<file path="config.mk">
export PLATFORM = asap7
export DESIGN_NAME = rx_rst_sequencer
export DESIGN_NICKNAME = d
export VERILOG_FILES = /design/src/rtl/rx_rst_sequencer.sv
export SDC_FILE = /design/constraint.sdc
export NUM_CORES = 1
export LEC_CHECK = 0
export ABC_AREA = 1
export BUFFER_PORTS_ARGS = -buffer_cell BUFx2_ASAP7_75t_R
export CAP_MARGIN = 40
export CORE_MARGIN = 1.5
export CORE_UTILIZATION = 51
export CORNER = TC
export DETAILED_ROUTE_END_ITERATION = 6
export GPL_TIMING_DRIVEN = 0
export HOLD_SLACK_MARGIN = 3.0
export PLACE_DENSITY = 0.74
export SLEW_MARGIN = 0
export SYNTH_ARGS = -nofsm -noshare
export SYNTH_HDL_FRONTEND = slang
export SYNTH_SLANG_ARGS = --single-unit
</file>
<file path="constraint.sdc">
# times in ps, capacitances in fF
create_clock -name clk -period 300 [get_ports clk]
set_input_delay 30 -clock clk [delete_from_list [all_inputs] [get_ports clk]]
set_output_delay 30 -clock clk [all_outputs]
set_load 1 [all_outputs]
</file>
<file path="src/rtl/rx_rst_sequencer.sv">
// rtl/rx_rst_sequencer.sv - staged RX reset sequencer: lock hold, ordered release, soft-reset cycle
// Optional: RX_RST_LOCK_MON_EN monitors lock after HOLD and falls back to HOLD on loss of lock.
module rx_rst_sequencer #(
    parameter int HOLD_CYCLES = 1024,
    parameter int STAGES      = 4,
    parameter int STAGE_GAP   = 16
) (
    input  logic              clk,
    input  logic              rst,
    input  logic              lock,
    input  logic              soft_req,
    output logic              soft_ack,
    output logic [STAGES-1:0] stage_rst,
    output logic              ready
);

    localparam int HW = $clog2(HOLD_CYCLES + 1);
    localparam int GW = $clog2(STAGE_GAP + 1);
    localparam int SW = $clog2(STAGES + 1);

    typedef enum logic [1:0] {
        HOLD  = 2'd0,
        STAGE = 2'd1,
        RUN   = 2'd2,
        SOFT  = 2'd3
    } state_t;

    state_t          state;
    logic [HW-1:0]   hold_cnt;
    logic [GW-1:0]   gap_cnt;
    logic [SW-1:0]   stage_idx;
    logic            lock_lost;

    always_comb begin
        lock_lost = 1'b0;
`ifdef RX_RST_LOCK_MON_EN
        lock_lost = (state != HOLD) && !lock;
`endif
    end

    always_ff @(posedge clk or negedge rst) begin
        if (!rst) begin
            state     <= HOLD;
            hold_cnt  <= '0;
            gap_cnt   <= '0;
            stage_idx <= '0;
            stage_rst <= '1;
            ready     <= 1'b0;
            soft_ack  <= 1'b0;
        end else begin
            soft_ack <= 1'b0;
            if (lock_lost) begin
                // Loss of lock outranks a pending soft request, so no ack here.
                state     <= HOLD;
                hold_cnt  <= '0;
                gap_cnt   <= '0;
                stage_idx <= '0;
                stage_rst <= '1;
                ready     <= 1'b0;
            end else begin
                case (state)
                    HOLD: begin
                        stage_rst <= '1;
                        ready     <= 1'b0;
                        if (!lock) begin
                            hold_cnt <= '0;
                        end else if (hold_cnt == HW'(HOLD_CYCLES - 1)) begin
                            state     <= STAGE;
                            hold_cnt  <= '0;
                            gap_cnt   <= '0;
                            stage_idx <= '0;
                        end else begin
                            hold_cnt <= hold_cnt + 1'b1;
                        end
                    end
                    STAGE: begin
                        if (gap_cnt == GW'(STAGE_GAP - 1)) begin
                            gap_cnt   <= '0;
                            stage_idx <= stage_idx + 1'b1;
                            for (int i = 0; i < STAGES; i++) begin
                                if (SW'(i) == stage_idx) stage_rst[i] <= 1'b0;
                            end
                            if (stage_idx == SW'(STAGES - 1)) begin
                                state <= RUN;
                                ready <= 1'b1;
                            end
                        end else begin
                            gap_cnt <= gap_cnt + 1'b1;
                        end
                    end
                    RUN: begin
                        if (soft_req) begin
                            state     <= SOFT;
                            stage_rst <= '1;
                            ready     <= 1'b0;
                            soft_ack  <= 1'b1;
                            gap_cnt   <= '0;
                            stage_idx <= '0;
                        end
                    end
                    SOFT: begin
                        stage_rst <= '1;
                        if (gap_cnt == GW'(STAGE_GAP - 1)) begin
                            state     <= STAGE;
                            gap_cnt   <= '0;
                            stage_idx <= '0;
                        end else begin
                            gap_cnt <= gap_cnt + 1'b1;
                        end
                    end
                    default: state <= HOLD;
                endcase
            end
        end
    end

endmodule

</file>
-- Word level (Yosys, flattened, before mapping)
Index checks and enable logic that the tools add are counted.
Widths: inputs -> output; s select.
- output and inout bits: 6
- bits of input ports: 4
- logic and storage cells: 78
- register bits after elaboration: 27
- equality and inequality tests: 19
- reduce and logical (&&, ||, !) cells: 13
- muxes and demuxes: 33
- add/subtract/negate cells: 3
- operators with widths (kind ; number):
    $mux 11 ; 2
    $mux 5 ; 4
    $ne 2x2->1 const B ; 10
    $mux 3 ; 5
    $pmux 5 s3 ; 1
    $reduce_and 3->1 ; 5
    $mux 2 ; 6
    $pmux 3 s4 ; 1
    $pmux 4 s3 ; 1
    $add 11x1->11 const B ; 1
    $eq 11x10->1 const B ; 1
    $mux 1 ; 9
    $mux 4 ; 2
    $pmux 2 s4 ; 1
    $eq 2x3->1 const A ; 2
    $reduce_and 6->1 ; 1
    $add 5x1->5 const B ; 1
    $eq 5x4->1 const B ; 1
    $reduce_and 5->1 ; 1
    $eq 2x2->1 const B ; 2
    $reduce_and 4->1 ; 1
    $reduce_or 2->1 ; 2
    $add 3x1->3 const B ; 1
    $eq 1x3->1 const A ; 1
    other kinds (6) ; 6

-- Depth between registers and ports, before layout
Gate-level depths: netlist (run 1).
- word-level depth: 4
- gate-level depth with buffers: 8
- gate-level depth less buffers: 8

-- Worst setup path before layout (run 1)
No wires, ideal clock.
- path type: register to register
- start: register state[0]
- end: register state[1]
- setup slack: 23.8 ps
- arrival: 254.4 ps
- data required time: 278.1 ps
- stages on the path, launching flop included: 9
- clock period less this slack: 276.2 ps
- library setup time: 21.9 ps
- path buffers: 0
- cells stage by stage: DFFASRHQNx1 AND2x4 INVx4 NOR2x2 INVx2 NAND2x1 NOR2x1 NAND3x1 NAND2x2
- word-level cells in the longest chain between the ends: 3
- elaborated cells between the ends (all ways): 12
- classes of those cells: 9 x eq/ne; 1 x mux; 2 x reduce/logical
- RTL lines (what ; line ; RTL):
    start, declared ; 28 ; state_t state;
    start signal, assigned ; 43 ; state <= HOLD;
    start signal, assigned ; 54 ; state <= HOLD;
    start signal, assigned ; 68 ; state <= STAGE;
    $eq 2x1->1 (tied with other cells) ; 61 ; case (state)
    $ne 2x2->1 (no source line) ; - ;
    $reduce_and 6->1 (no source line) ; - ;
Several ways; a longest one is shown, not always the timed one.
A chain may end at the register's enable or synchronous reset.

-- Worst setup path in the final report (run 1)
- start: register state[1]
- end: register state[1]
The elaborated chain is that of the path after synthesis.

==> results of run 1 <==
==> final cells by class <==
type,instances,area [um2]
Fill cell,229,16.1
Sequential cell,27,10.2
Multi-Input combinational cell,112,11.4
Buffer,1,0.0729
Tie cell,27,1.18
Inverter,27,1.36
Clock buffer,4,0.292
Timing Repair Buffer,17,1.33
Tap cell,48,1.40
==> flip-flops by register name (all words and copies together) (netlist names) <==
register and flops:
state 2, stage_rst 4, ready 1, gap_cnt 5, stage_idx 3, hold_cnt 11
soft_ack 1
==> routing by layer <==
layer / vias to the layer above / part of all wire [%] / GRT usage (%)
M1: 607 / - / -
M4: 7 / 6.9 / 1.59
M6: 0 / 0 / 0
M2: 844 / 40 / 11.0
M3: 55 / 51 / 10.1
M7: - / 0 / 0
M5: 0 / 1.9 / 1.30
==> placed cells by master (no fill, tap or decap), drive strengths merged, types with 6 or more instances in the layout <==
cell type  count
BUF           22
AOI21          9
TIEHI         27
OAI21         11
NAND2         18
NOR2          24
DFFASRHQN     27
AND3          15
AND2           6
INV           27
AO21          13
==> worst register-to-register path, delay by kind of cell, from the launching register on <==
kind                   cells  stage delay, ps
flip-flops                 1              90
buffers and inverters      2              44
AND/OR/NAND/NOR            6             134
==> cells in the mapped netlist <==
master       count
INVx4            2
NOR3x1           1
AND3x2           1
AO22x1           1
NAND2x2          2
DFFASRHQNx1     27
NOR2x2           1
OA21x2           5
NAND2x1         16
AND2x4           1
AND3x1          14
INVx1           22
TIEHIx1          1
INVx5            1
AOI211x1         1
OR3x1            1
OR4x1            1
AO21x1          12
AND2x2           5
AO21x2           1
XOR2x2           1
NAND3x1          5
INVx2            2
NOR2x1          23
BUFx2            1
AOI21x1          9
OAI21x1         11
==> cells by family (layout without fill, tap and decap cells) <==
| logic type | Yosys count | after routing | share of synthesized area, % |
|---|---|---|---|
| xor gates and xnor gates | 1 | 1 | 0.695 |
| DFF | 27 | 27 | 44.3 |
| and+or+nand+nor | 71 | 71 | 29.9 |
| buffers and inverters | 28 | 49 | 6.19 |
| other | 1 | 27 | 0.190 |
| AOI/OAI and AO/OA | 40 | 40 | 18.6 |
==> timing repair <==
| item | CTS | global route |
|---|---|---|
| pin swaps | 0 | 1 |
| hold endpoints to repair | 24 | 0 |
| setup buffers | 1 | 5 |
| hold buffers | 2 | 0 |
| resized for setup | 0 | 1 |
| setup endpoints to repair | 2 | 4 |
==> report_power, final <==
| group | internal, uW | total (uW) | switching (uW) |
|---|---|---|---|
| clock network | 13.7 | 43.7 | 30.0 |
| registers | 63.9 | 64.8 | 0.902 |
| logic | 3.11 | 11.0 | 7.88 |
==> through the flow <==
step                      setup WS [ps]  total power, uW  cells
after floorplan                    23.8             74.3    194
final                              19.4              120    263
after global placement             3.10             77.6    251
after CTS                          6.00              121    258
after global routing               10.0              124    263
after detailed placement         -0.569             77.8    251
==> worst max path at each step <==
stage / startpoint / end / cells past startpoint
2_1_floorplan: state[0] / state[1] / 8
3_3_place_gp: state[0] / state[1] / 8
3_5_place_dp: state[0] / stage_idx[1] / 8
4_1_cts: state[1] / state[1] / 8
5_1_grt: state[1] / state[1] / 8
6_report: state[1] / state[1] / 8
==> impl_metrics.yaml, run 1 <==
worst_setup_path:
  cp_data_required_time_ps: 338
  cp_max_fo: 9
  max_stage_delay_ps: 90
  critPathKind: "flip-flop to flip-flop"
  crit_family: "simple AND/OR/NAND/NOR gates"
  endpoint_kind: "flip-flop"
  critical_path.startpoint_type: "flip-flop"
  r2r_start: "state[1]"
  slowest_stage: "DFFASRHQNx1"
  cp_cell_sequence: "AND2x4 -> INVx4 -> NOR2x2 -> INVx2 -> NAND2x1 -> NOR2x2 -> NAND3x1 -> NAND2x2"
  r2r-end: "state[1]"
  crit_path_frequent_cell: "NOR2x2"
  critPathBufInv: 2
  critPathArrivalTime_ps: 319
  rr_worst_depth: 8
  reg2reg_slack_ps: 19
sta:
  setup_viol: 0
  drv_slew: 0
  fin_tns_setup_ps: 0
  fin_crit_ps: 281
  worstMarginPinSlew_ps: 124
  period_share_pct: 93.5
  fmax_mhz: 3560
  hold-worst-slack_ps: 7.16
  hold_viol: 0
  rsz0062_at_grt: "false"
  fin_skew_ps: 5.72
  maxSlewHeadroom_pct: 61.3
final_layout:
  nNetsFinal: 220
  stdcell_area_um2: 27.3
  drive_above_1_share_pct: 20.9
  antenna_cells: 0
  final_core_util_pct: 62.9
  area_growth_pct: 18.3
drt:
  post_drt_wl_per_cell_um: 1.43
  vias: 1513
  drt_iter0_drc: 61
  wl_um: 375
  wl_m2_um: 151
  wl_m3_um: 190
  wl_m4_um: 26
  ant_nets: 0
  drcViolationCount: 0
  vias_per_cell: 5.75
  drt-pass1-iter-count: 3
min_path:
  hold_class: "primary input to async pin"
logic_synthesis:
  synthTopCellsByArea: "DFFASRHQNx1 (44%), NOR2x1 (8.7%), NAND2x1 (6.1%), OAI21x1 (5.6%), AND3x1 (5.3%)"
  synth_top_area_cell: "DFFASRHQNx1"
  netlist_instances: 168
  synth_top_area_share_pct: 44.3
  syn_area_per_cell_um2: 0.137
  synthesis.area_um2: 23.1
  ys_types: 27
  yosysSeqAreaShare_pct: 44.3
  synth-seq-cells: 27
  ys.warnings.count: 1
global_routing:
  grt_util_all_layers_pct: 4.98
  grt_max_degree: 28
  grt_pass1_wl_um: 640
  grt_pass1_vias: 1481
  globalRouteOverflowTotal: 0
floorplanning:
  die_area_um2: 94.6
  die_x_um: 9.73
  core_area_um2: 43.4
  start_util_pct: 53.2
  die_y_um: 9.73
  ios: 10
  rows: 24
clock_tree:
  cts_max_path_buffers: 2
  cts.sinks: 27
  clk_latency_ps: 51
  cts_max_level: 1
  cts_buffers: 3
  cts.clk_slew.worst_paths_ps: 43
  cts-root-buf: "BUFx2"
  cts_tree: "built"
placed_design:
  hpwl_um: 291
  gp_congestion: 0.542
  port_buffers: 9
  dpl_cell_area_um2: 26.3
outcome:
  outcome: "completed"
pwr:
  vdd_drop_max_mv: 1.72
  power_leakage_uw: 0.0203
  p_per_area_nw_per_um2: 4380
job:
  drv_cap: 0
Note: power is estimated with default switching activity, not from simulation.
==> run 2, diff against run 1 <==
Clock period 300 ps to 290 ps, I/O delays scaled along.
==> run 2 against run 1 <==
  * Sequential share of layout area shrank 0.12 points
  * Cell count rose by 0.38%
  * Critical endpoint unchanged
  * Count of clock-buffer cells in the layout stayed put
  * Via count rose by 0.53%
  * Worst hold slack got worse by 1.1 ps
  * Fmax grew 0.86%
  * Final area rose by 0.32%
  * Core utilization increased by 0.20 points
  * Combinational power rose by 4%
  * Total power grew 3.5%
  * Sequential cell count unchanged
  * Largest power group unchanged
  * Die area stayed put
==> impl_metrics.yaml, run 2 (synthesized netlist as in run 1, its figures left out) <==
outcome:
  outcome: "completed"
placed_design:
  dp_cells: 251
  gp_congestion: 0.542
  hpwl_um: 291
  port_buffers: 9
drt:
  wl_m4_um: 26
  wl_um: 376
  vias: 1521
  wl_m3_um: 190
  post_drt_wl_per_cell_um: 1.42
  drt_iter0_drc: 50
  drcViolationCount: 0
  ant_nets: 0
  vias_per_cell: 5.76
  drt-pass1-iter-count: 3
  wl_m2_um: 151
sta:
  worstMarginPinSlew_ps: 125
  rsz0062_at_grt: "false"
  fin_tns_setup_ps: 0
  fin_crit_ps: 278
  drv_slew: 0
  hold_viol: 0
  fin_skew_ps: 5.71
  hold-worst-slack_ps: 6.06
  setup_viol: 0
  fmax_mhz: 3590
  period_share_pct: 95.9
  maxSlewHeadroom_pct: 61.0
worst_setup_path:
  r2r_start: "state[1]"
  cp-endpoint: "state[1]"
  startpoint: "state[1]"
  endpoint_kind: "flip-flop"
  r2r-end: "state[1]"
  critical_path.startpoint_type: "flip-flop"
  reg2reg_slack_ps: 12
  rr_worst_depth: 8
  cp_max_fo: 9
  critPathKind: "flip-flop to flip-flop"
  critPathArrivalTime_ps: 316
  cp_data_required_time_ps: 328
final_layout:
  top_regs: "hold_cnt (11), gap_cnt (5), stage_rst (4)"
  area_growth_pct: 18.6
  drive_above_1_share_pct: 21.3
  nNetsFinal: 221
  fin_cells: 264
  largest_register_ffs: 11
  largest_register: "hold_cnt"
  antenna_cells: 0
  final_core_util_pct: 63.1
  final_cell_mix: "DFFASRHQNx1 (27), TIEHIx1 (27), INVx1 (22), NOR2x1 (22)"
global_routing:
  grt_max_degree: 28
  grt_util_all_layers_pct: 5.00
  grt_pass1_wl_um: 644
  grt_pass1_vias: 1495
  globalRouteOverflowTotal: 0
clock_tree:
  cts_max_path_buffers: 2
  cts_max_level: 1
  clk_latency_ps: 51
  cts_tree: "built"
  cts.clk_slew.worst_paths_ps: 43
  cts.sinks: 27
  cts_buffers: 3
  cts-root-buf: "BUFx2"
floorplanning:
  rows: 24
  die_x_um: 9.73
  die_area_um2: 94.6
  die_y_um: 9.73
  ios: 10
  core_area_um2: 43.4
  start_util_pct: 53.2
pwr:
  vdd_drop_max_mv: 1.78
  power_leakage_uw: 0.0206
  p_per_area_nw_per_um2: 4520
job:
  drv_cap: 0
min_path:
  hold_class: "primary input to async pin"
run 2: final cells by class:
cell class	count	area, um2
Tie cell	27	1.18
Timing Repair Buffer	18	1.41
Sequential cell	27	10.2
Fill cell	227	16.0
Buffer	1	0.0729
Clock buffer	4	0.292
Tap cell	48	1.40
Multi-Input combinational cell	112	11.4
Inverter	27	1.36
run 2: per-stage QoR:
step	instance area, um2	total power (uW)	setup slack [ps]
floorplan	24.2	76.9	13.8
global placement	26.3	80.3	-6.90
detailed placement	26.3	80.5	-10.6
CTS	27.0	125	0.302
global route	27.4	128	2.33
finish	27.4	124	11.8
run 2: power by group:
part / switching (uW) / internal [uW]
logic: 8.17 / 3.22
registers: 0.931 / 66.1
clock network: 31.0 / 14.1
total: 40.1 / 83.5
run 2: worst min path at each step:
stage	end	from	cells past startpoint
6_report	hold_cnt[4]	rst	2
5_1_grt	soft_ack	soft_req	3
4_1_cts	gap_cnt[3]	rst	2
3_5_place_dp	gap_cnt[3]	rst	1
3_3_place_gp	soft_ack	soft_req	2
2_1_floorplan	stage_rst[0]	rst	0
run 2: per-layer routing:
metal	track usage, %	up-vias	share of wire [%]
M2	11.0	845	40
M4	1.59	7	6.9
M5	1.30	0	1.9
M1	-	609	-
M6	0	0	0
M3	10.3	60	51
M7	0	-	0
run 2: worst max-delay path, cell delays in order (launching register included):
cell	delay (ps)
DFFASRHQNx1	88
AND2x4	39
INVx4	19
NOR2x2	24
INVx2	22
NAND2x1	16
NOR2x2	22
NAND3x1	18
NAND2x2	12
run 2: timing repair:
action | CTS | global route
setup endpoints to repair | 6 | 6
resized for setup | 0 | 1
setup buffers | 3 | 4
hold endpoints to repair | 24 | 0
hold buffers | 2 | 0
pin swaps | 0 | 1
==> run 3, diff against run 2 <==
Settings changed: PLACE_DENSITY 0.74 to default, PLACE_DENSITY_LB_ADDON from default to 0.08.
==> run 3 against run 2 <==
  * Fmax is 0.20% higher
  * Worst hold slack worse by 1.1 ps
  * Core utilization is 0.10 points higher
  * Critical path type unchanged
  * Critical endpoint unchanged
  * Largest cell class unchanged
==> impl_metrics.yaml, run 3 (synthesized netlist as in run 1, its figures left out) <==
outcome:
  outcome: "completed"
sta:
  fmax_mhz: 3600
  rsz0062_at_grt: "false"
  layout_setup_ws_ps: 12.3
  drv_slew: 0
  fin_crit_ps: 278
  hold_viol: 0
  maxSlewHeadroom_pct: 61.6
  setup_viol: 0
  fin_skew_ps: 5.06
  worstMarginPinSlew_ps: 123
  period_share_pct: 95.7
clock_tree:
  cts_tree: "built"
  cts.sinks: 27
  clk_latency_ps: 51
  cts_max_level: 1
  cts-root-buf: "BUFx2"
  cts_buffers: 3
  cts.clk_slew.worst_paths_ps: 44
  cts_max_path_buffers: 2
final_layout:
  final_cell_mix: "DFFASRHQNx1 (27), TIEHIx1 (27), INVx1 (22), NOR2x1 (22), BUFx2 (17)"
  antenna_cells: 0
  top_regs: "hold_cnt (11), gap_cnt (5), stage_rst (4)"
  largest_register_ffs: 11
  fin_cells: 264
  drive_above_1_share_pct: 21.3
  stdcell_area_um2: 27.4
  nNetsFinal: 221
  largest_register: "hold_cnt"
  area_growth_pct: 18.8
placed_design:
  gp_congestion: 0.542
  hpwl_um: 287
  port_buffers: 9
  post-place-ws_ps: -14.3
  dp_cells: 251
  dpl_cell_area_um2: 26.3
pwr:
  power_leakage_uw: 0.0206
  p_per_area_nw_per_um2: 4550
  vdd_drop_max_mv: 1.61
worst_setup_path:
  r2r_start: "state[0]"
  cp_max_fo: 8
  crit_path_frequent_cell: "NOR2x2"
  critPathArrivalTime_ps: 312
  cp_cell_sequence: "AND2x4 -> INVx4 -> NOR2x2 -> INVx2 -> NAND2x1 -> NOR2x2 -> NAND3x1 -> NAND2x2"
  endpoint_kind: "flip-flop"
  startpoint: "state[0]"
  critical_path.startpoint_type: "flip-flop"
  reg2reg_slack_ps: 12
  slowest_stage: "DFFASRHQNx1"
  critPathKind: "flip-flop to flip-flop"
  cp_data_required_time_ps: 324
  max_stage_delay_ps: 88
floorplanning:
  rows: 24
  core_area_um2: 43.4
  start_util_pct: 53.2
  die_x_um: 9.73
  die_area_um2: 94.6
  die_y_um: 9.73
  ios: 10
min_path:
  hold_class: "primary input to async pin"
drt:
  drt-pass1-iter-count: 2
  drcViolationCount: 0
  wl_um: 384
  vias_per_cell: 5.98
  drt_iter0_drc: 11
  ant_nets: 0
  post_drt_wl_per_cell_um: 1.45
  vias: 1578
global_routing:
  grt_pass1_vias: 1482
  grt_util_all_layers_pct: 5.14
  globalRouteOverflowTotal: 0
  grt_pass1_wl_um: 663
  grt_max_degree: 28
job:
  drv_cap: 0
## run 3: cell count changes in the layout (fill, tap and decap cells not counted)
cell / before / now
BUFx6f: 0 / 1
BUFx3: 7 / 5
BUFx2: 16 / 17
## run 3: final timing paths
kind / cells after the start / endpoint
min in group clk: 3 / hold_cnt[0]
max reg2reg: 8 / state[1]
max in group asynchronous: 2 / stage_rst[3]
max: 8 / state[1]
min reg2reg: 1 / ready
min: 2 / gap_cnt[3]
## run 3: timing repair
item / in CTS / in global routing
pin swaps: 1 / 1
hold buffers: 3 / 0
cloned: 0 / 0
gates resized for setup: 1 / 0
hold endpoints to repair: 24 / 0
setup buffers: 5 / 1
setup endpoints to repair: 6 / 2
## run 3: power by group
part	internal (uW)	switching, uW
registers	66.1	0.935
logic	3.39	8.22
clock network	14.2	32.0
## run 3: final cells by class
type | instances | area, um2
Clock buffer | 4 | 0.292
Multi-Input combinational cell | 112 | 11.4
Sequential cell | 27 | 10.2
Inverter | 27 | 1.36
Fill cell | 228 | 16.0
Tie cell | 27 | 1.18
Tap cell | 48 | 1.40
Buffer | 1 | 0.0729
Timing Repair Buffer | 18 | 1.46
## run 3: per-stage QoR
step           hold slack, ps  setup TNS, ps  utilization (%)  power, uW
2_1_floorplan            2.33              0                -       76.9
3_3_place_gp             51.9          -31.8             60.6       80.4
3_5_place_dp             52.0          -48.2             60.6       80.5
4_1_cts                  5.24              0             63.0        126
5_1_grt                  4.53              0             63.2        130
6_report                 4.99              0             63.2        125
## run 3: per-layer routing
metal / vias to the layer above / part of all wire [%] / track usage (%) / wire length (um)
M1: 609 / - / - / -
M2: 903 / 39 / 11.4 / 151
M3: 57 / 52 / 10.6 / 198
M4: 9 / 7.6 / 1.59 / 29
M5: 0 / 1.3 / 1.13 / 5
M6: 0 / 0 / 0 / 0
M7: - / 0 / 0 / 0
## run 3: worst max-delay path: cells and delay by family, from the launching register on
family / cells / cell delay, ps
simple gates: 6 / 129
flops: 1 / 88
buf+inv: 2 / 40
